This design was run with modified .lib files in place of the original ASAP7 PDK's. Gate delays, capacitances and power were changed (see the excerpt below), so these are not the results of the original ASAP7. The PDK's .lef, .gds and wire RC files are unchanged.

File: src/rtl/mac_neuron.sv
// Sequential MAC neuron: bias preload, then N_INPUTS (x, w) beats into a saturating 21-bit accumulator.
// Latency: out_valid rises the cycle after the N_INPUTS-th accepted beat (start-to-result >= N_INPUTS+1).
// Backpressure: in_ready only in ACC; the result is held stable in DONE until out_ready.
module mac_neuron #(
  parameter int N_INPUTS = 16,
  parameter int ACC_W    = 21
) (
  input  logic             clk,
  input  logic             rst,
  input  logic             start,
  input  logic [15:0]      bias,
  input  logic             in_valid,
  output logic             in_ready,
  input  logic [7:0]       x,
  input  logic [7:0]       w,
  output logic [ACC_W-1:0] acc_out,
  output logic             out_valid,
  input  logic             out_ready,
  output logic             busy,
  output logic             sat_flag
);

  // Counter sized for the largest legal N_INPUTS (1023).
  localparam int CNT_W = 10;
  localparam logic [CNT_W-1:0] LAST_CNT = CNT_W'(N_INPUTS - 1);
  localparam logic [ACC_W-1:0] ACC_MAX  = {1'b0, {(ACC_W-1){1'b1}}};
  localparam logic [ACC_W-1:0] ACC_MIN  = {1'b1, {(ACC_W-1){1'b0}}};

  typedef enum logic [1:0] {
    IDLE = 2'd0,
    ACC  = 2'd1,
    DONE = 2'd2
  } state_t;

  state_t             state;
  state_t             state_nxt;
  logic [CNT_W-1:0]   cnt;
  logic signed [16:0] x_ext;
  logic signed [16:0] w_ext;
  logic signed [16:0] product;
  logic [ACC_W:0]     sum;
  logic [ACC_W-1:0]   acc_sat;
  logic               beat;
  logic               sat_hi;
  logic               sat_lo;

  // x is unsigned, w is signed; both widened to 17 bits so the product fits exactly.
  assign x_ext   = {9'b0, x};
  assign w_ext   = {{9{w[7]}}, w};
  assign product = x_ext * w_ext;

  // One guard bit above the accumulator: disagreeing top two bits mean overflow.
  assign sum    = {acc_out[ACC_W-1], acc_out} + {{(ACC_W-16){product[16]}}, product};
  assign sat_hi = ~sum[ACC_W] &  sum[ACC_W-1];
  assign sat_lo =  sum[ACC_W] & ~sum[ACC_W-1];
  assign beat   = in_valid & in_ready;

  // Clamp the widened sum back into the accumulator range.
  always_comb begin
    acc_sat = sum[ACC_W-1:0];
    if (sat_hi) begin
      acc_sat = ACC_MAX;
    end else if (sat_lo) begin
      acc_sat = ACC_MIN;
    end
  end

  // State register.
  always_ff @(posedge clk) begin
    if (rst) begin
      state <= IDLE;
    end else begin
      state <= state_nxt;
    end
  end

  // Next-state logic; in_ready, out_valid and busy decode the state directly.
  always_comb begin
    state_nxt = state;
    in_ready  = 1'b0;
    out_valid = 1'b0;
    busy      = 1'b0;
    case (state)
      IDLE: begin
        if (start) begin
          state_nxt = ACC;
        end
      end
      ACC: begin
        in_ready = 1'b1;
        busy     = 1'b1;
        if (in_valid && (cnt == LAST_CNT)) begin
          state_nxt = DONE;
        end
      end
      DONE: begin
        out_valid = 1'b1;
        busy      = 1'b1;
        if (out_ready) begin
          state_nxt = IDLE;
        end
      end
      default: begin
        state_nxt = IDLE;
      end
    endcase
  end

  // Accumulator, beat counter and sticky saturation flag.
  always_ff @(posedge clk) begin
    if (rst) begin
      acc_out  <= '0;
      cnt      <= '0;
      sat_flag <= 1'b0;
    end else if ((state == IDLE) && start) begin
      acc_out  <= {{(ACC_W-16){bias[15]}}, bias};
      cnt      <= '0;
      sat_flag <= 1'b0;
    end else if (beat) begin
      acc_out <= acc_sat;
      cnt     <= cnt + CNT_W'(1);
      if (sat_hi || sat_lo) begin
        sat_flag <= 1'b1;
      end
    end
  end

endmodule

File: config.mk
export PLATFORM = asap7
export DESIGN_NAME = mac_neuron
export DESIGN_NICKNAME = d
export VERILOG_FILES = /design/src/rtl/mac_neuron.sv
export SDC_FILE = /design/constraint.sdc
export NUM_CORES = 1
export LEC_CHECK = 0
export BC_NLDM_LIB_FILES = /design/modified/asap7sc7p5t_AO_RVT_FF_nldm_211120.lib /design/modified/asap7sc7p5t_INVBUF_RVT_FF_nldm_220122.lib /design/modified/asap7sc7p5t_OA_RVT_FF_nldm_211120.lib /design/modified/asap7sc7p5t_SIMPLE_RVT_FF_nldm_211120.lib /design/modified/asap7sc7p5t_SEQ_RVT_FF_nldm_220123.lib
export BUFFER_PORTS_ARGS = -buffer_cell BUFx3_ASAP7_75t_R
export CORE_AREA = 1 1 13.7 13.9
export CORNER = BC
export DETAILED_ROUTE_END_ITERATION = 6
export DIE_AREA = 0 0 14.7 14.9
export PLACE_DENSITY = 0.67
export SYNTH_ARGS = -nofsm -noshare
export SYNTH_HDL_FRONTEND = slang
export SYNTH_SLANG_ARGS = --single-unit
File: constraint.sdc
# times in ps, capacitances in fF
create_clock -name clk -period 820 [get_ports clk]
set_clock_uncertainty 5 [all_clocks]
set_input_delay 41 -clock clk [delete_from_list [all_inputs] [get_ports clk]]
set_output_delay 41 -clock clk [all_outputs]
set_load 2 [all_outputs]
File: asap7_excerpts/config.mk
# Some lines of asap7/config.mk
# The design's config.mk overrides what is set with ?=.
export DONT_USE_CELLS          = *x1p*_ASAP7* *xp*_ASAP7*
export DONT_USE_CELLS          += SDF* ICG*
export MIN_ROUTING_LAYER       ?= M2
export MIN_CLK_ROUTING_LAYER   ?= M4
export MAX_ROUTING_LAYER       ?= M7
File: asap7_excerpts/tech.lef
# Some lines of asap7/lef/asap7_tech_1x_201209.lef
LAYER M2
  TYPE ROUTING ;
  DIRECTION HORIZONTAL ;
  WIDTH 0.018 ;
  PITCH 0.045 0.036 ;
END M2
LAYER M3
  TYPE ROUTING ;
  DIRECTION VERTICAL ;
  PITCH 0.036 ;
  WIDTH 0.018 ;
END M3
LAYER M4
  TYPE ROUTING ;
  DIRECTION HORIZONTAL ;
  PITCH 0.048 ;
  WIDTH 0.024 ;
END M4
LAYER M5
  TYPE ROUTING ;
  DIRECTION VERTICAL ;
  PITCH 0.048 ;
  WIDTH 0.024 ;
END M5
LAYER M6
  TYPE ROUTING ;
  DIRECTION HORIZONTAL ;
  PITCH 0.064 ;
  WIDTH 0.032 ;
END M6
LAYER M7
  TYPE ROUTING ;
  DIRECTION VERTICAL ;
  PITCH 0.064 ;
  WIDTH 0.032 ;
  TYPE ROUTING ;
  DIRECTION VERTICAL ;
END M7
# Some lines of asap7/lef/asap7sc7p5t_28_R_1x_220121a.lef
SITE asap7sc7p5t
  CLASS CORE ;
  SIZE 0.054 BY 0.270 ;
END asap7sc7p5t
File: asap7_excerpts/setRC.tcl
# Some lines of asap7/setRC.tcl
# Resistance in kohm and capacitance in fF, per um of wire. Final timing uses extracted values instead.
set_layer_rc -layer M2 -resistance 4.62311E-02 -capacitance 1.84542E-01
set_layer_rc -layer M3 -resistance 3.63251E-02 -capacitance 1.53955E-01
set_layer_rc -layer M4 -resistance 2.03083E-02 -capacitance 1.89434E-01
set_layer_rc -layer M5 -resistance 1.93005E-02 -capacitance 1.71593E-01
set_layer_rc -layer M6 -resistance 1.18619E-02 -capacitance 1.76146E-01
set_layer_rc -layer M7 -resistance 1.25311E-02 -capacitance 1.47030E-01
set_wire_rc -signal -resistance 3.23151E-02 -capacitance 1.73323E-01
set_wire_rc -clock -resistance 5.13971E-02 -capacitance 1.44549E-01
File: asap7_excerpts/modified/cells.lib
/* Modified .lib (not the original ASAP7 values) */
/* An excerpt, not the whole library; the values are the modified ones that the flow read. It holds,
   for a selection of cell families, the type with the most instances after synthesis (run 1). Some
   cells of the worst setup path after synthesis (run 1) are included. Delay tables are given for
   some arcs of that path, cut to the rows and columns near its slews and loads. Of an arc's
   conditions, only those that set its delay on the path are kept. The other tables are samples, cut
   to their first index points. Units and nominal conditions, the same in each file, are given once.
   Other cells, attributes and tables are omitted. */
/* /design/modified/asap7sc7p5t_AO_RVT_FF_nldm_211120.lib (modified) */
library (asap7sc7p5t_AO_RVT_FF_nldm_211120) {
  delay_model : table_lookup;
  capacitive_load_unit (1,ff);
  leakage_power_unit : "1pW";
  time_unit : "1ps";
  voltage_unit : "1V";
  input_threshold_pct_fall : 50;
  input_threshold_pct_rise : 50;
  nom_voltage : 0.77;
  output_threshold_pct_fall : 50;
  output_threshold_pct_rise : 50;
  slew_lower_threshold_pct_fall : 10;
  slew_lower_threshold_pct_rise : 10;
  slew_upper_threshold_pct_fall : 90;
  slew_upper_threshold_pct_rise : 90;
  lu_table_template (delay_template_7x7_x1) {
    variable_1 : input_net_transition;
    variable_2 : total_output_net_capacitance;
  }
  cell (AO21x1_ASAP7_75t_R) {
    area : 0.08748;
    leakage_power () {
      value : 60.6912;
    }
    pin (Y) {
      direction : output;
      function : "(A1 * A2) + (B)";
    }
    pin (A1) {
      direction : input;
      capacitance : 0.632408;
      rise_capacitance : 0.632408;
      fall_capacitance : 0.623829;
    }
    pin (A2) {
      direction : input;
      capacitance : 0.646856;
      rise_capacitance : 0.646856;
      fall_capacitance : 0.646681;
    }
    pin (B) {
      direction : input;
      capacitance : 0.647152;
      rise_capacitance : 0.639354;
      fall_capacitance : 0.647152;
    }
  }
  cell (AOI21x1_ASAP7_75t_R) {
    area : 0.11664;
    pin (Y) {
      direction : output;
      function : "(!A1 * !B) + (!A2 * !B)";
      timing () {
        related_pin : "A1";
        timing_sense : negative_unate;
        timing_type : combinational;
        cell_fall (delay_template_7x7_x1) {
          index_1 ("10, 20");
          index_2 ("0.72, 1.44, 2.88, 5.76");
          values ( \
            "8.30545, 9.98855, 13.1496, 19.4249", \
            "10.363, 12.6114, 16.352, 22.6991" \
          );
        }
      }
    }
    pin (A1) {
      direction : input;
      capacitance : 1.26459;
      rise_capacitance : 1.24775;
      fall_capacitance : 1.26459;
    }
    pin (A2) {
      direction : input;
      capacitance : 1.11157;
      rise_capacitance : 1.11062;
      fall_capacitance : 1.11157;
    }
    pin (B) {
      direction : input;
      capacitance : 1.26645;
      rise_capacitance : 1.26645;
      fall_capacitance : 1.26391;
    }
  }
}
/* /design/modified/asap7sc7p5t_INVBUF_RVT_FF_nldm_220122.lib (modified) */
library (asap7sc7p5t_INVBUF_RVT_FF_nldm_211120) {
  lu_table_template (delay_template_7x7_x1) {
    variable_1 : input_net_transition;
    variable_2 : total_output_net_capacitance;
  }
  cell (BUFx2_ASAP7_75t_R) {
    area : 0.0729;
    leakage_power () {
      value : 41.7497;
    }
    pin (Y) {
      direction : output;
      function : "A";
      timing () {
        related_pin : "A";
        timing_sense : positive_unate;
        timing_type : combinational;
        cell_fall (delay_template_7x7_x1) {
          index_1 ("5, 10, 20, 40");
          index_2 ("2.88, 5.76, 11.52");
          values ( \
            "25.437, 31.6562, 42.9717", \
            "28.1095, 34.281, 45.5931", \
            "33.2184, 39.3943, 50.6376", \
            "41.1792, 47.5657, 58.9566" \
          );
        }
      }
    }
    pin (A) {
      direction : input;
      capacitance : 0.450093;
      rise_capacitance : 0.450093;
      fall_capacitance : 0.449831;
    }
  }
  cell (INVx1_ASAP7_75t_R) {
    area : 0.04374;
    leakage_power () {
      value : 15.3296;
    }
    pin (Y) {
      direction : output;
      function : "!A";
      timing () {
        related_pin : "A";
        timing_sense : negative_unate;
        timing_type : combinational;
        cell_fall (delay_template_7x7_x1) {
          index_1 ("20, 40");
          index_2 ("0.72, 1.44, 2.88");
          values ( \
            "11.3853, 15.5451, 21.9691", \
            "14.3071, 19.9156, 28.6023" \
          );
        }
      }
    }
    pin (A) {
      direction : input;
      capacitance : 0.471764;
      rise_capacitance : 0.471738;
      fall_capacitance : 0.471764;
    }
  }
}
/* /design/modified/asap7sc7p5t_OA_RVT_FF_nldm_211120.lib (modified) */
library (asap7sc7p5t_OA_RVT_FF_nldm_211120) {
  lu_table_template (delay_template_7x7_x1) {
    variable_1 : input_net_transition;
    variable_2 : total_output_net_capacitance;
  }
  cell (OA21x2_ASAP7_75t_R) {
    area : 0.10206;
    leakage_power () {
      value : 82.8751;
    }
    pin (Y) {
      direction : output;
      function : "(A1 * B) + (A2 * B)";
      timing () {
        related_pin : "A2";
        timing_sense : positive_unate;
        timing_type : combinational;
        cell_fall (delay_template_7x7_x1) {
          index_1 ("5, 10, 20");
          index_2 ("1.44, 2.88, 5.76");
          values ( \
            "15.3706, 17.632, 21.3845", \
            "16.642, 18.8569, 22.606", \
            "19.3719, 21.5976, 25.3381" \
          );
        }
      }
    }
    pin (A1) {
      direction : input;
      capacitance : 0.476135;
      rise_capacitance : 0.469792;
      fall_capacitance : 0.476135;
    }
    pin (A2) {
      direction : input;
      capacitance : 0.499337;
      rise_capacitance : 0.499337;
      fall_capacitance : 0.499284;
    }
    pin (B) {
      direction : input;
      capacitance : 0.489967;
      rise_capacitance : 0.489967;
      fall_capacitance : 0.484524;
    }
  }
}
/* /design/modified/asap7sc7p5t_SIMPLE_RVT_FF_nldm_211120.lib (modified) */
library (asap7sc7p5t_SIMPLE_RVT_FF_nldm_250407) {
  lu_table_template (delay_template_7x7) {
    variable_1 : input_net_transition;
    variable_2 : total_output_net_capacitance;
  }
  power_lut_template (power_template_7x7) {
    variable_1 : input_transition_time;
    variable_2 : total_output_net_capacitance;
  }
  cell (AND2x2_ASAP7_75t_R) {
    area : 0.08748;
    cell_leakage_power : 56.6615;
    leakage_power () {
      value : 56.6615;
    }
    pin (Y) {
      direction : output;
      function : "(A * B)";
      timing () {
        related_pin : "A";
        timing_sense : positive_unate;
        timing_type : combinational;
        cell_fall (delay_template_7x7) {
          index_1 ("20, 40");
          index_2 ("1.44, 2.88");
          values ( \
            "23.7788, 26.4877", \
            "30.0979, 32.9263" \
          );
        }
      }
    }
    pin (A) {
      direction : input;
      capacitance : 0.378903;
      rise_capacitance : 0.378903;
      fall_capacitance : 0.371338;
    }
    pin (B) {
      direction : input;
      capacitance : 0.386597;
      rise_capacitance : 0.386013;
      fall_capacitance : 0.386597;
    }
  }
  cell (FAx1_ASAP7_75t_R) {
    area : 0.20412;
    cell_leakage_power : 82.8951;
    leakage_power () {
      value : 82.8951;
    }
    pin (CON) {
      direction : output;
      function : "(!A * !B) + (!A * !CI) + (!B * !CI)";
      internal_power () {
        related_pin : "CI";
        rise_power (power_template_7x7) {
          index_1 ("5, 10");
          index_2 ("0.72, 1.44");
          values ( \
            "0.631452, 0.6358", \
            "0.622159, 0.628979" \
          );
        }
      }
    }
    pin (SN) {
      direction : output;
      function : "(A * B * !CI) + (A * !B * CI) + (!A * B * CI) + (!A * !B * !CI)";
      timing () {
        related_pin : "CON";
        timing_sense : negative_unate;
        timing_type : combinational_fall;
        when : "(A * B * !CI)";
        cell_fall (delay_template_7x7) {
          index_1 ("40, 80");
          index_2 ("0.72, 1.44, 2.88");
          values ( \
            "15.9028, 20.5094, 27.8761", \
            "19.8009, 25.9135, 35.7917" \
          );
        }
      }
    }
    pin (A) {
      direction : input;
      capacitance : 1.57333;
      rise_capacitance : 1.57333;
      fall_capacitance : 1.57188;
    }
    pin (B) {
      direction : input;
      capacitance : 1.72632;
      rise_capacitance : 1.72381;
      fall_capacitance : 1.72632;
    }
    pin (CI) {
      direction : input;
      capacitance : 1.27149;
      rise_capacitance : 1.26976;
      fall_capacitance : 1.27149;
    }
  }
  cell (NAND2x1_ASAP7_75t_R) {
    area : 0.08748;
    cell_leakage_power : 40.8928;
    leakage_power () {
      value : 40.8928;
    }
    pin (Y) {
      direction : output;
      function : "(!A) + (!B)";
      timing () {
        related_pin : "A";
        timing_sense : negative_unate;
        timing_type : combinational;
        cell_rise (delay_template_7x7) {
          index_1 ("5, 10");
          index_2 ("0.72, 1.44, 2.88");
          values ( \
            "8.29779, 10.4402, 14.6048", \
            "10.0516, 12.2068, 16.3997" \
          );
        }
      }
    }
    pin (A) {
      direction : input;
      capacitance : 0.809235;
      rise_capacitance : 0.809235;
      fall_capacitance : 0.783983;
    }
    pin (B) {
      direction : input;
      capacitance : 0.810412;
      rise_capacitance : 0.809205;
      fall_capacitance : 0.810412;
    }
  }
  cell (NOR2x1_ASAP7_75t_R) {
    area : 0.08748;
    cell_leakage_power : 41.7443;
    leakage_power () {
      value : 41.7443;
    }
    pin (Y) {
      direction : output;
      function : "(!A * !B)";
      timing () {
        related_pin : "B";
        timing_sense : negative_unate;
        timing_type : combinational;
        cell_fall (delay_template_7x7) {
          index_1 ("20, 40");
          index_2 ("2.88, 5.76");
          values ( \
            "13.8932, 20.0351", \
            "17.8066, 25.4131" \
          );
        }
      }
    }
    pin (A) {
      direction : input;
      capacitance : 1.12212;
      rise_capacitance : 1.08433;
      fall_capacitance : 1.12212;
    }
    pin (B) {
      direction : input;
      capacitance : 1.13732;
      rise_capacitance : 1.13732;
      fall_capacitance : 1.1353;
    }
  }
  cell (OR3x1_ASAP7_75t_R) {
    area : 0.08748;
    cell_leakage_power : 34.9472;
    leakage_power () {
      value : 34.9472;
    }
    pin (Y) {
      direction : output;
      function : "(A) + (B) + (C)";
      timing () {
        related_pin : "C";
        timing_sense : positive_unate;
        timing_type : combinational;
        cell_fall (delay_template_7x7) {
          index_1 ("10, 20");
          index_2 ("0.72, 1.44");
          values ( \
            "35.4879, 39.9016", \
            "38.4165, 42.8099" \
          );
        }
      }
    }
    pin (A) {
      direction : input;
      capacitance : 0.575252;
      rise_capacitance : 0.575252;
      fall_capacitance : 0.574171;
    }
    pin (B) {
      direction : input;
      capacitance : 0.539605;
      rise_capacitance : 0.529285;
      fall_capacitance : 0.539605;
    }
    pin (C) {
      direction : input;
      capacitance : 0.568716;
      rise_capacitance : 0.557183;
      fall_capacitance : 0.568716;
    }
  }
  cell (XNOR2x2_ASAP7_75t_R) {
    area : 0.16038;
    cell_leakage_power : 80.2698;
    leakage_power () {
      value : 80.2698;
    }
    pin (Y) {
      direction : output;
      function : "(A * B) + (!A * !B)";
      internal_power () {
        related_pin : "B";
        rise_power (power_template_7x7) {
          index_1 ("5, 10");
          index_2 ("1.44, 2.88");
          values ( \
            "1.24282, 1.26244", \
            "1.23095, 1.24939" \
          );
        }
      }
    }
    pin (A) {
      direction : input;
      capacitance : 0.757568;
      rise_capacitance : 0.753081;
      fall_capacitance : 0.757568;
    }
    pin (B) {
      direction : input;
      capacitance : 0.710038;
      rise_capacitance : 0.710038;
      fall_capacitance : 0.642752;
    }
  }
  cell (XOR2x2_ASAP7_75t_R) {
    area : 0.16038;
    pin (Y) {
      direction : output;
      function : "(A * !B) + (!A * B)";
      timing () {
        related_pin : "B";
        timing_sense : non_unate;
        timing_type : combinational;
        cell_rise (delay_template_7x7) {
          index_1 ("5, 10");
          index_2 ("1.44, 2.88, 5.76");
          values ( \
            "27.5573, 30.5944, 35.7917", \
            "29.4548, 32.5006, 37.6848" \
          );
        }
      }
    }
    pin (A) {
      direction : input;
      capacitance : 0.697078;
      rise_capacitance : 0.643103;
      fall_capacitance : 0.697078;
    }
    pin (B) {
      direction : input;
      capacitance : 0.757218;
      rise_capacitance : 0.757218;
      fall_capacitance : 0.75264;
    }
  }
}
/* /design/modified/asap7sc7p5t_SEQ_RVT_FF_nldm_220123.lib (modified) */
library (asap7sc7p5t_SEQ_RVT_FF_nldm_220123) {
  lu_table_template (delay_template_7x7) {
    variable_1 : input_net_transition;
    variable_2 : total_output_net_capacitance;
  }
  power_lut_template (passive_power_template_7x1) {
    variable_1 : input_transition_time;
  }
  cell (DFFHQNx1_ASAP7_75t_R) {
    area : 0.2916;
    leakage_power () {
      value : 88.9118;
    }
    pin (QN) {
      direction : output;
      function : "IQN";
      timing () {
        related_pin : "CLK";
        timing_sense : non_unate;
        timing_type : rising_edge;
        cell_rise (delay_template_7x7) {
          index_1 ("5, 10, 20");
          index_2 ("0.72, 1.44, 2.88");
          values ( \
            "49.2822, 54.1459, 62.098", \
            "51.5786, 56.3842, 64.3454", \
            "55.3219, 60.1885, 68.1392" \
          );
        }
      }
    }
    pin (CLK) {
      direction : input;
      capacitance : 0.490689;
      rise_capacitance : 0.486402;
      fall_capacitance : 0.490689;
      internal_power () {
        when : "(!D * !QN)";
        fall_power (passive_power_template_7x1) {
          index_1 ("5, 10, 20");
          values ( \
            "0.715339, 0.709565, 0.704426" \
          );
        }
      }
    }
    pin (D) {
      direction : input;
      capacitance : 0.584069;
      rise_capacitance : 0.584069;
      fall_capacitance : 0.582101;
    }
    ff (IQN,IQNN) {
      clocked_on : "CLK";
      next_state : "!D";
    }
  }
}
Results with the modified .lib:
# Use of the excerpt's cells after synthesis (run 1)

Cells by type:

| library cell     | number | total area (sq um) |
|---|---|---|
| INVx1            | 113    | 4.943 |
| NAND2x1          | 59     | 5.161 |
| AND2x2           | 54     | 4.724 |
| FAx1             | 50     | 10.206 |
| BUFx2            | 43     | 3.135 |
| XNOR2x2          | 39     | 6.255 |
| DFFHQNx1         | 34     | 9.914 |
| AO21x1           | 24     | 2.100 |
| OR3x1            | 22     | 1.925 |
| XOR2x2           | 21     | 3.368 |
| AOI21x1          | 18     | 2.100 |
| OA21x2           | 18     | 1.837 |
| NOR2x1           | 14     | 1.225 |
| other types (25) | 120    | 14.216 |
| total            | 629    | 71.107 |

# Worst setup path after synthesis (run 1), arc by arc

No wires, ideal clock.

Path kind: input-to-reg
Input arrival: 41.0 ps

Arc by arc:

| library cell  | timing arc | transitions | slew at the input (ps) | fanout | output load (fF) | cell delay (ps) | arrival at the output (ps) |
|---|---|---|---|---|---|---|---|
| BUFx2         | A->Y       | fall->fall  | 0.0                    | 10     | 6.18             | 29.9            | 70.9 |
| BUFx2         | A->Y       | fall->fall  | 29.8                   | 10     | 4.29             | 40.2            | 111.0 |
| AND2x2        | A->Y       | fall->fall  | 23.5                   | 1      | 1.57             | 25.1            | 136.2 |
| FAx1          | A->SN      | fall->fall  | 9.5                    | 1      | 0.47             | 28.7            | 164.9 |
| INVx1         | A->Y       | fall->rise  | 19.4                   | 1      | 1.72             | 18.8            | 183.6 |
| FAx1          | B->SN      | rise->fall  | 23.3                   | 1      | 0.47             | 32.2            | 215.9 |
| INVx1         | A->Y       | fall->rise  | 26.2                   | 1      | 1.72             | 21.0            | 236.9 |
| FAx1          | B->CON     | rise->fall  | 25.8                   | 1      | 0.47             | 19.0            | 255.9 |
| FAx1          | CON->SN    | fall->rise  | 22.2                   | 1      | 0.47             | 13.9            | 269.7 |
| INVx1         | A->Y       | rise->fall  | 25.7                   | 1      | 1.73             | 18.2            | 287.9 |
| FAx1          | B->CON     | fall->rise  | 22.2                   | 5      | 3.87             | 42.0            | 330.0 |
| FAx1          | CON->SN    | rise->fall  | 68.5                   | 1      | 1.27             | 23.0            | 353.0 |
| (+3 left out) | --         | --          | --                     | --     | --               | --              | -- |
| AO21x1        | A2->Y      | fall->fall  | 13.1                   | 1      | 0.65             | 16.7            | 519.4 |
| AO21x1        | A2->Y      | fall->fall  | 7.7                    | 2      | 1.75             | 18.6            | 538.0 |
| AOI21x1       | A1->Y      | fall->rise  | 13.8                   | 2      | 1.89             | 13.0            | 551.0 |
| AOI21x1       | A1->Y      | rise->fall  | 18.4                   | 3      | 1.76             | 13.0            | 564.0 |
| OR3x1         | C->Y       | fall->fall  | 16.3                   | 1      | 0.44             | 35.6            | 599.6 |
| OA211x2       | A2->Y      | fall->fall  | 12.4                   | 2      | 1.14             | 21.6            | 621.2 |
| OA21x2        | A2->Y      | fall->fall  | 9.6                    | 1      | 0.75             | 15.5            | 636.7 |
| XOR2x2        | B->Y       | fall->rise  | 5.8                    | 3      | 2.41             | 29.9            | 666.6 |
| AO21x2        | A2->Y      | rise->rise  | 13.8                   | 8      | 5.38             | 25.8            | 692.3 |
| NOR2x1        | B->Y       | rise->fall  | 21.7                   | 4      | 4.07             | 16.8            | 709.1 |
| BUFx3         | A->Y       | fall->fall  | 29.3                   | 10     | 12.65            | 47.6            | 756.7 |
| AOI21x1       | A1->Y      | fall->rise  | 39.4                   | 1      | 0.58             | 11.9            | 768.7 |

Data arrival time: 768.7 ps
Required time: 794.3 ps
Setup slack: 25.6 ps

Results with the modified .lib:
==> results.py, run 1 <==
metrics = {
    "outcome": {
        "failed_checks": "hold timing",
        "result_of_the_run": "complete, but fails checks",
    },
    "timing": {
        "report.final.hold_viol_count": 2,
        "fin_crit_ps": 784.3,
        "grt_setup_unrepaired": "no",
        "fmax_ghz": 1.275,
        "slew_headroom": 0.5487,
        "drv_slew": 0,
        "finalSetupViolCount": 0,
        "holdWs_ps": -0.1581,
        "max_slew.worst_pin.slew_ps": 144.4,
        "post-route-period-util": 0.9565,
        "setup_ws_ps": 35.65,
        "setup-tns-final_ps": 0,
    },
    "clock_tree": {
        "htree_num_levels": 2,
        "cts_buffer_depth": 2,
        "post_cts_gate_resize_count": 0,
        "cts_made_buffers": 5,
        "ctsRootBufferMaster": "BUFx4_ASAP7_75t_R",
        "clkSlewWorstSetupHoldPaths_ps": 29,
        "tritoncts": "done",
        "clkSinkCount": 34,
        "worst_skew_pair.late_latency_ps": 70,
    },
    "critical_path": {
        "endpoint_kind": "flip-flop",
        "crit_arrival_ps": 841,
        "worstPathMaxFanout": 21,
        "start_kind": "flip-flop",
        "setup.worst_path.class": "reg2reg",
        "timing.critical_path.required_ps": 876,
    },
    "power_and_ir_drop": {
        "irDropWorstVdd_mv": 2.401,
        "power-per-cell-area_nw_per_um2": 8927,
        "leakagePower_nw": 30.91,
    },
    "yosys": {
        "synthesis.nets": 716,
        "netlist.top_cell.by_area": "FAx1_ASAP7_75t_R",
        "syn-cell-area_um2": 71.11,
        "ys_top_cells_by_count": "INVx1_ASAP7_75t_R, NAND2x1_ASAP7_75t_R, AND2x2_ASAP7_75t_R",
        "synth_ff_type": "DFFHQNx1_ASAP7_75t_R",
        "synth_sequential_area_ratio": 0.1394,
        "post_synth_inst_count": 629,
        "synth_seq_cells": 34,
        "yosysWarningCount": 1,
        "post_synth.cell_area_avg_um2": 0.1130,
        "yosys-top-cells-area": "FAx1_ASAP7_75t_R, DFFHQNx1_ASAP7_75t_R, XNOR2x2_ASAP7_75t_R",
        "dominant_cell_by_count_in_the_synthesized_netlist": "INVx1_ASAP7_75t_R",
        "top_area_cell_type_share_of_the_netlist_area": 0.1435,
        "ys_async_sr_fraction": 0,
        "synth_cell_types": 38,
    },
    "job": {
        "max_cap_violations": 0,
    },
    "routing": {
        "drt_total_wl_um": 1442,
        "detailedRoute.firstIterationViolations": 165,
        "avgViaCountPerCell": 6.839,
        "route.detailed.drc": 0,
        "dr_total_vias": 5218,
        "antenna_violating_nets_post_route": 0,
        "routedWlPerCell_um": 1.890,
        "drt_pre_antenna_iters": 4,
    },
    "placement": {
        "io_buffers": 61,
        "place_worst_setup_slack_ps": 17.71,
        "gpl.final_weighted_congestion": 0.5834,
        "final_hpwl_from_detailed_placement_um": 1193,
    },
    "floorplan": {
        "die_x_um": 14.70,
        "core.rowCount": 47,
        "design.portCount": 62,
        "die_height_um": 14.90,
        "initial_core_util": 0.4434,
        "fp.coreArea_um2": 160.4,
        "die_area_um2": 219.0,
    },
    "finish": {
        "layout_overhead_on_the_synthesized_area_pct": 9.390,
        "drive_gt1_frac": 0.3901,
        "finalCoreUtilization": 0.4851,
        "design.final.nets": 755,
        "diodes": 0,
        "multi_input_logic_area_um2": 52.08,
        "sequential_cell_area_um2": 9.914,
        "number_of_fillers_in_the_final_layout": 862,
    },
    "grt": {
        "grt_pass1_wl_um": 2324,
        "via_count_of_the_first_global_routing_pass": 4903,
        "gr-total-overflow": 0,
        "grtUsageTotal": 0.08008,
        "pin_count_of_the_biggest_net_entering_global_routing": 24,
    },
    "min_path": {
        "hold_class": "in2reg",
    },
}
[metal layers]
layer	routed length [um]	GRT usage	up-vias
M7	0	0	-
M6	0	0	0
M5	45	0.01488	0
M4	118	0.01948	50
M3	757	0.1725	273
M2	521	0.1786	2929
M1	-	-	1966
[cell type report]
class	instances	area share
clock buffers	6	0.01068
well taps	94	0.03524
clock inverters	2	0.002999
inverters	115	0.06560
flip-flops and latches	34	0.1275
repair buffers	81	0.08847
multi-input cells	431	0.6695
[power breakdown]
part / switching, mW / total, mW / internal, mW
logic: 0.238 / 0.552 / 0.314
clock network: 0.0236 / 0.0602 / 0.0366
registers: 0.00881 / 0.0818 / 0.0729
total: 0.270 / 0.694 / 0.424
[sequential cells by signal, summed over array words and instances (netlist names)]
name / cells
acc_out: 21
state: 2
cnt: 10
sat_flag: 1
[cell usage in the layout (no fill, tap or decap), types with 18 or more instances in the layout]
| cell | count |
|---|---|
| AND2x2_ASAP7_75t_R | 54 |
| AND3x1_ASAP7_75t_R | 25 |
| AO21x1_ASAP7_75t_R | 24 |
| AOI21x1_ASAP7_75t_R | 18 |
| BUFx3_ASAP7_75t_R | 67 |
| DFFHQNx1_ASAP7_75t_R | 34 |
| FAx1_ASAP7_75t_R | 50 |
| INVx1_ASAP7_75t_R | 113 |
| NAND2x1_ASAP7_75t_R | 59 |
| OA21x2_ASAP7_75t_R | 18 |
| OR3x1_ASAP7_75t_R | 22 |
| XNOR2x2_ASAP7_75t_R | 39 |
| XOR2x2_ASAP7_75t_R | 21 |
[worst max-delay path, stage by stage (launching register included)]
cell and delay (ps):
DFFHQNx1_ASAP7_75t_R 74, FAx1_ASAP7_75t_R 57, FAx1_ASAP7_75t_R 54, XOR2x2_ASAP7_75t_R 35
FAx1_ASAP7_75t_R 48, OR3x1_ASAP7_75t_R 42, INVx1_ASAP7_75t_R 21, NOR2x1_ASAP7_75t_R 15
FAx1_ASAP7_75t_R 20, INVx1_ASAP7_75t_R 17, FAx1_ASAP7_75t_R 22, INVx1_ASAP7_75t_R 23
FAx1_ASAP7_75t_R 31, OR2x2_ASAP7_75t_R 42, AO21x1_ASAP7_75t_R 16, AO21x1_ASAP7_75t_R 19
AOI21x1_ASAP7_75t_R 14, AOI21x1_ASAP7_75t_R 15, OR3x1_ASAP7_75t_R 25, OA211x2_ASAP7_75t_R 19
OA21x2_ASAP7_75t_R 15, XOR2x2_ASAP7_75t_R 31, OR2x6_ASAP7_75t_R 46, AO32x1_ASAP7_75t_R 23
BUFx2_ASAP7_75t_R 23, AO32x1_ASAP7_75t_R 19
[path summary, 6_finish.rpt]
path	to	cells after the start	start	slack (ps)
worst min register to register	acc_out[20]	1	acc_out[20]	51
worst min-delay path	state[1]	3	out_ready	-0.2
worst max register to register	acc_out[4]	25	acc_out[5]	36
worst max-delay path	acc_out[4]	25	acc_out[5]	36
[metrics by stage]
step           instances  instance area [um^2]  total power, mW
3_3_place_gp         737                 75.35           0.6249
3_5_place_dp         737                 75.35           0.6300
6_report             763                 77.78           0.6944
5_1_grt              763                 77.78           0.7226
4_1_cts              759                 77.43           0.6917
2_1_floorplan        629                 71.11           0.5884
[what timing repair did]
| action | CTS | global route |
|---|---|---|
| hold buffers | 14 | 0 |
| setup endpoints to repair | 0 | 8 |
| setup buffers | 0 | 4 |
| hold endpoints to repair | 14 | 0 |
[kinds of logic (layout without fill, tap and decap cells)]
logic type | count (synthesis) | after routing | synth area share
AOI/OAI and AO/OA | 112 | 112 | 0.1860
and+or+nand+nor | 199 | 199 | 0.2491
DFF | 34 | 34 | 0.1394
buffers and inverters | 164 | 204 | 0.1282
adders and majority gates | 60 | 60 | 0.1620
xor gates and xnor gates | 60 | 60 | 0.1353
Power figures use the tool's default switching activity.
==> inputs of run 2 (changes only) <==
--- a/config.mk
+++ b/config.mk
@@ -7,11 +7,11 @@
 export LEC_CHECK = 0
 export BC_NLDM_LIB_FILES = /design/modified/asap7sc7p5t_AO_RVT_FF_nldm_211120.lib /design/modified/asap7sc7p5t_INVBUF_RVT_FF_nldm_220122.lib /design/modified/asap7sc7p5t_OA_RVT_FF_nldm_211120.lib /design/modified/asap7sc7p5t_SIMPLE_RVT_FF_nldm_211120.lib /design/modified/asap7sc7p5t_SEQ_RVT_FF_nldm_220123.lib
 export BUFFER_PORTS_ARGS = -buffer_cell BUFx3_ASAP7_75t_R
-export CORE_AREA = 1 1 13.7 13.9
+export CORE_AREA = 2 2 19 19.2
 export CORNER = BC
 export DETAILED_ROUTE_END_ITERATION = 6
-export DIE_AREA = 0 0 14.7 14.9
-export PLACE_DENSITY = 0.67
+export DIE_AREA = 0 0 21 21.2
+export MAX_ROUTING_LAYER = M5
 export SYNTH_ARGS = -nofsm -noshare
 export SYNTH_HDL_FRONTEND = slang
 export SYNTH_SLANG_ARGS = --single-unit
Results with the modified .lib:
==> run 2 against run 1 <==
  * The flow still finishes with violations (hold timing)
  * Via count fell by 2.4%
  * Die area up 100%
  * Register-to-register slack gained 5 ps
  * Sequential share of layout area down 0.14 points
  * Count of clock-buffer cells in the layout increased by 1
  * First-iteration DRC count down 32%
  * Cell count up 3.4%
  * Global-route usage fell by 2.3 points
  * Power up 1.6%
  * Sequential power about the same
  * Worst hold slack about the same
==> results.py, run 2 (same netlist as run 1, synthesis figures left out) <==
metrics = {
    "timing": {
        "post-route-period-util": 0.9503,
        "grt_setup_unrepaired": "no",
        "setup-tns-final_ps": 0,
        "holdWs_ps": -0.1860,
        "slew_headroom": 0.5609,
        "drv_slew": 0,
        "report.final.hold_viol_count": 1,
        "max_slew.worst_pin.slew_ps": 140.5,
        "finalSetupViolCount": 0,
        "fmax_ghz": 1.283,
        "fin_crit_ps": 779.2,
    },
    "critical_path": {
        "start_kind": "flip-flop",
        "setup.worst_path.class": "reg2reg",
        "timing.critical_path.required_ps": 873,
        "cp_common_cell": "FAx1_ASAP7_75t_R",
        "cpLargestDelayFamily": "adder cells",
        "slowest_stage": "DFFHQNx1_ASAP7_75t_R",
        "crit_buf_inv": 4,
        "cpPeakStageDelay_ps": 75,
        "endpoint_kind": "flip-flop",
        "worstPathMaxFanout": 21,
        "crit_arrival_ps": 833,
    },
    "finish": {
        "largest_reg_flops": 21,
        "drive_gt1_frac": 0.3846,
        "design.final.nets": 749,
        "diodes": 0,
        "finalCoreUtilization": 0.2736,
        "instances_no_fill": 789,
        "postLayoutCellArea_um2": 78.66,
        "number_of_fillers_in_the_final_layout": 1319,
        "regMostFlops": "acc_out",
        "most-common-layout-cells": "INVx1_ASAP7_75t_R, BUFx3_ASAP7_75t_R, NAND2x1_ASAP7_75t_R",
        "layout_commonest_cell": "INVx1_ASAP7_75t_R",
        "largestRegisters": "acc_out (21), cnt (10), state (2)",
        "layout_overhead_on_the_synthesized_area_pct": 10.62,
    },
    "clock_tree": {
        "cts_buffer_depth": 2,
        "clkSinkCount": 34,
        "clkSlewWorstSetupHoldPaths_ps": 28,
        "worst_skew_pair.late_latency_ps": 69,
        "tritoncts": "done",
        "cts_made_buffers": 5,
        "ctsRootBufferMaster": "BUFx4_ASAP7_75t_R",
        "htree_num_levels": 2,
        "post_cts_gate_resize_count": 0,
    },
    "routing": {
        "routedWlPerCell_um": 2.044,
        "drt_total_wl_um": 1613,
        "avgViaCountPerCell": 6.458,
        "routedLengthm2_um": 652,
        "dr_total_vias": 5095,
        "route.detailed.drc": 0,
        "detailedRoute.firstIterationViolations": 113,
        "drt_pre_antenna_iters": 4,
        "antenna_violating_nets_post_route": 0,
        "route.m3.wl_um": 774,
        "top_layer_used": "M5",
        "routed-wl-m4_um": 137,
    },
    "outcome": {
        "failed_checks": "hold timing",
        "result_of_the_run": "complete, but fails checks",
    },
    "min_path": {
        "hold_class": "in2reg",
    },
    "floorplan": {
        "initial_core_util": 0.2473,
        "design.portCount": 62,
        "fp.coreArea_um2": 287.5,
        "die_x_um": 21,
        "core.rowCount": 63,
        "die_area_um2": 445.2,
        "die_height_um": 21.20,
    },
    "grt": {
        "grt_pass1_wl_um": 2537,
        "gr-total-overflow": 0,
        "via_count_of_the_first_global_routing_pass": 4804,
        "pin_count_of_the_biggest_net_entering_global_routing": 24,
        "grtUsageTotal": 0.05732,
    },
    "job": {
        "max_cap_violations": 0,
    },
    "placement": {
        "final_hpwl_from_detailed_placement_um": 1362,
        "gpl.final_weighted_congestion": 0.6268,
        "io_buffers": 61,
        "placed_area_um2": 76.37,
        "placed_cells_incl_taps": 770,
    },
    "power_and_ir_drop": {
        "leakagePower_nw": 30.79,
        "irDropWorstVdd_mv": 2.716,
        "power-per-cell-area_nw_per_um2": 8966,
    },
}
run 2: cell count changes in the layout (fill, tap and decap cells not counted):
cell,delta
BUFx16f_ASAP7_75t_R,+1
BUFx2_ASAP7_75t_R,-4
BUFx3_ASAP7_75t_R,-2
CKINVDCx5p33_ASAP7_75t_R,+1
INVx6_ASAP7_75t_R,-2
run 2: area by class of cell:
type                            count  area [um^2]  area share
Sequential cell                    34        9.914      0.1260
Clock buffer                        7        1.152     0.01464
Clock inverter                      1       0.3208    0.004078
Inverter                          115        5.103     0.06487
Multi-Input combinational cell    431        52.08      0.6621
Timing Repair Buffer               75        6.415     0.08156
Tap cell                          126        3.674     0.04671
run 2: timing repair:
item,4_1_cts,5_1_grt
setup buffers,0,1
endpoints found under the hold margin,9,0
hold buffers,10,0
setup endpoints to repair,0,1
run 2: worst paths after layout:
check                   start     endpoint  slack [ps]  cells past startpoint
setup reg to reg   acc_out[5]   acc_out[4]          41                     25
hold / removal       bias[13]  acc_out[13]        -0.2                      4
hold reg to reg   acc_out[20]  acc_out[20]          52                      1
setup / recovery   acc_out[5]   acc_out[4]          41                     25
run 2: layer usage:
layer / GRT usage / vias up
M7: - / -
M6: - / 0
M5: 0.008824 / 0
M4: 0.01318 / 33
M3: 0.08644 / 254
M2: 0.1053 / 2856
M1: - / 1952
run 2: power breakdown:
group / switching [mW] / internal, mW / leakage (nW)
Combinational: 0.239 / 0.311 / 27.0
Clock: 0.0234 / 0.0498 / 0.540
Sequential: 0.00902 / 0.0729 / 3.26
Total: 0.271 / 0.434 / 30.8
run 2: metrics by stage:
stage | power, mW | setup WS (ps)
finish | 0.7052 | 40.77
global route | 0.7343 | 4.636
CTS | 0.7076 | 35.76
detailed placement | 0.6328 | 26.86
global placement | 0.6327 | 38.16
floorplan | 0.5884 | 25.62
run 2: worst reg2reg max path, stage delays in order (launching register included):
cell and delay (ps):
DFFHQNx1_ASAP7_75t_R 75, FAx1_ASAP7_75t_R 58, FAx1_ASAP7_75t_R 51, XOR2x2_ASAP7_75t_R 34
FAx1_ASAP7_75t_R 45, OR3x1_ASAP7_75t_R 41, INVx1_ASAP7_75t_R 21, NOR2x1_ASAP7_75t_R 14
FAx1_ASAP7_75t_R 20, INVx1_ASAP7_75t_R 16, FAx1_ASAP7_75t_R 19, INVx1_ASAP7_75t_R 20
FAx1_ASAP7_75t_R 38, OR2x2_ASAP7_75t_R 45, AO21x1_ASAP7_75t_R 16, AO21x1_ASAP7_75t_R 18
AOI21x1_ASAP7_75t_R 13, AOI21x1_ASAP7_75t_R 14, OR3x1_ASAP7_75t_R 25, OA211x2_ASAP7_75t_R 19
OA21x2_ASAP7_75t_R 14, XOR2x2_ASAP7_75t_R 31, OR2x6_ASAP7_75t_R 46, AO32x1_ASAP7_75t_R 27
BUFx2_ASAP7_75t_R 23, AO32x1_ASAP7_75t_R 19
==> inputs of run 3 (changes only) <==
--- a/config.mk
+++ b/config.mk
@@ -12,6 +12,7 @@
 export DETAILED_ROUTE_END_ITERATION = 6
 export DIE_AREA = 0 0 21 21.2
 export MAX_ROUTING_LAYER = M5
+export SETUP_SLACK_MARGIN = 50.0
 export SYNTH_ARGS = -nofsm -noshare
 export SYNTH_HDL_FRONTEND = slang
 export SYNTH_SLANG_ARGS = --single-unit
Results with the modified .lib:
==> run 3 against run 2 <==
  * The run now ends clean
  * Combinational power is 1% higher
  * Sequential cell count unchanged
  * Register-to-register slack improved by 40 ps
  * Critical endpoint is now acc_out[0]
==> results.py, run 3 (same netlist as run 1, synthesis figures left out) <==
metrics = {
    "min_path": {
        "hold_start": "bias[7]",
        "whs_path_depth": 4,
        "endpoint_with_the_worst_hold_slack": "acc_out[7]",
        "hold_class": "in2reg",
    },
    "routing": {
        "routedWlPerCell_um": 2.063,
        "dr_total_vias": 5193,
        "detailedRoute.firstIterationViolations": 144,
        "drt_pre_antenna_iters": 4,
        "drt_total_wl_um": 1650,
        "avgViaCountPerCell": 6.491,
        "route.detailed.drc": 0,
        "antenna_violating_nets_post_route": 0,
    },
    "timing": {
        "fin_crit_ps": 739.0,
        "setup-tns-final_ps": 0,
        "grt_setup_unrepaired": "yes",
        "slew_headroom": 0.5424,
        "drv_slew": 0,
        "finalSetupViolCount": 0,
        "fmax_ghz": 1.353,
        "holdWs_ps": 0.5843,
        "post-route-period-util": 0.9012,
        "setup_ws_ps": 81.04,
        "max_slew.worst_pin.slew_ps": 146.4,
        "report.final.hold_viol_count": 0,
    },
    "floorplan": {
        "core.rowCount": 63,
        "design.portCount": 62,
        "die_x_um": 21,
        "fp.coreArea_um2": 287.5,
        "die_area_um2": 445.2,
        "initial_core_util": 0.2473,
        "die_height_um": 21.20,
    },
    "power_and_ir_drop": {
        "p_seq_frac": 0.115,
        "leakagePower_nw": 31.26,
        "netSwitchingPower_mw": 0.2739,
        "power-per-cell-area_nw_per_um2": 8957,
        "irDropWorstVdd_mv": 2.217,
        "p_int_mw": 0.4397,
        "p_comb_frac": 0.780,
        "power.switching_fraction": 0.3838,
        "power_frac_clock": 0.105,
    },
    "finish": {
        "design.final.nets": 760,
        "diodes": 0,
        "number_of_fillers_in_the_final_layout": 1300,
        "instances_no_fill": 800,
        "layout_commonest_cell": "INVx1_ASAP7_75t_R",
        "layout_overhead_on_the_synthesized_area_pct": 12.06,
        "largestRegisters": "acc_out (21), cnt (10), state (2)",
        "most-common-layout-cells": "INVx1_ASAP7_75t_R, BUFx3_ASAP7_75t_R, NAND2x1_ASAP7_75t_R",
        "drive_gt1_frac": 0.3991,
        "regMostFlops": "acc_out",
        "largest_reg_flops": 21,
    },
    "clock_tree": {
        "htree_num_levels": 2,
        "cts_made_buffers": 5,
        "worst_skew_pair.late_latency_ps": 71,
        "cts_buffer_depth": 2,
        "clkSlewWorstSetupHoldPaths_ps": 31,
        "tritoncts": "done",
        "clkSinkCount": 34,
        "ctsRootBufferMaster": "BUFx4_ASAP7_75t_R",
    },
    "critical_path": {
        "reg2reg_from": "acc_out[5]",
        "start_kind": "flip-flop",
        "worstPathMaxFanout": 11,
        "timing.critical_path.required_ps": 876,
        "timing.reg2reg.setup_slack_ps": 81,
        "setup.worst_path.class": "reg2reg",
        "crit_arrival_ps": 795,
        "r2r_cells": 24,
        "crit-reg2reg-capture": "acc_out[0]",
        "endpoint_kind": "flip-flop",
    },
    "grt": {
        "grtUsageTotal": 0.05767,
        "gr-total-overflow": 0,
        "grt_pass1_wl_um": 2550,
        "pin_count_of_the_biggest_net_entering_global_routing": 24,
        "via_count_of_the_first_global_routing_pass": 4816,
    },
    "placement": {
        "io_buffers": 61,
        "final_hpwl_from_detailed_placement_um": 1353,
        "placed_cells_incl_taps": 769,
        "gpl.final_weighted_congestion": 0.6089,
        "place_worst_setup_slack_ps": 22.89,
    },
    "outcome": {
        "result_of_the_run": "completed",
    },
    "job": {
        "max_cap_violations": 0,
    },
}
[run 3: cell type report]
type | instances | area (um^2) | share of cell area
multi-input combinational | 433 | 52.37 | 0.6573
clock buffer | 7 | 1.152 | 0.01446
timing repair buffer | 84 | 7.115 | 0.08930
sequential | 34 | 9.929 | 0.1246
tap | 126 | 3.674 | 0.04611
inverter | 115 | 5.118 | 0.06423
clock inverter | 1 | 0.3208 | 0.004026
[run 3: worst max-delay path by stage]
stage                from          end  slack (ps)  cells after the start
2_1_floorplan        w[7]   acc_out[5]          55                     26
3_3_place_gp         x[0]  acc_out[19]          31                     24
3_5_place_dp         x[0]  acc_out[19]          23                     24
4_1_cts        acc_out[5]   acc_out[0]          56                     24
5_1_grt        acc_out[5]   acc_out[4]          47                     24
6_report       acc_out[5]   acc_out[0]          81                     24
[run 3: critical path, cell delays in order (launching register included)]
cell and delay, ps:
DFFHQNx2_ASAP7_75t_R 75, FAx1_ASAP7_75t_R 53, FAx1_ASAP7_75t_R 53, XOR2x2_ASAP7_75t_R 34
FAx1_ASAP7_75t_R 47, OR3x1_ASAP7_75t_R 42, INVx1_ASAP7_75t_R 21, NOR2x1_ASAP7_75t_R 14
FAx1_ASAP7_75t_R 19, INVx1_ASAP7_75t_R 17, FAx1_ASAP7_75t_R 23, INVx2_ASAP7_75t_R 16
FAx1_ASAP7_75t_R 30, OR2x2_ASAP7_75t_R 38, AO21x1_ASAP7_75t_R 16, AO21x1_ASAP7_75t_R 18
AOI21x1_ASAP7_75t_R 14, AOI21x1_ASAP7_75t_R 14, OR3x1_ASAP7_75t_R 24, OA211x2_ASAP7_75t_R 19
OA21x2_ASAP7_75t_R 14, XOR2x2_ASAP7_75t_R 33, OR2x6_ASAP7_75t_R 40, AO221x1_ASAP7_75t_R 24
AND3x1_ASAP7_75t_R 21
[run 3: layer usage]
layer | routed length, um | vias to the layer above | global-route usage
M4 | 155 | 38 | 0.01424
M1 | - | 1977 | -
M3 | 791 | 259 | 0.08572
M6 | 0 | 0 | -
M2 | 650 | 2919 | 0.1051
M7 | 0 | - | -
M5 | 53 | 0 | 0.01052
[run 3: timing repair]
action                                  CTS  global route
resized for setup                         1             3
hold buffers                             16             0
gates cloned                              0             2
endpoints found under the hold margin    15             0
setup buffers                             1             4
endpoints found under the setup margin   15            21
pin swaps                                 1             4
[run 3: through the flow]
| stage | utilization | instance area, um^2 | power (mW) |
|---|---|---|---|
| 6_report | 0.2771 | 79.68 | 0.7137 |
| 5_1_grt | 0.2771 | 79.68 | 0.7433 |
| 4_1_cts | 0.2750 | 79.07 | 0.7083 |
| 3_5_place_dp | 0.2653 | 76.28 | 0.6301 |
| 3_3_place_gp | 0.2653 | 76.28 | 0.6287 |
| 2_1_floorplan | - | 71.22 | 0.5888 |
[run 3: power groups by stage]
stage / Combinational, mW / Sequential (mW) / Clock (mW)
floorplan: 0.508 / 0.0804 / 0
global placement: 0.544 / 0.0845 / 0
detailed placement: 0.545 / 0.0846 / 0
CTS: 0.551 / 0.0822 / 0.0755
global route: 0.583 / 0.0830 / 0.0777
finish: 0.556 / 0.0820 / 0.0752
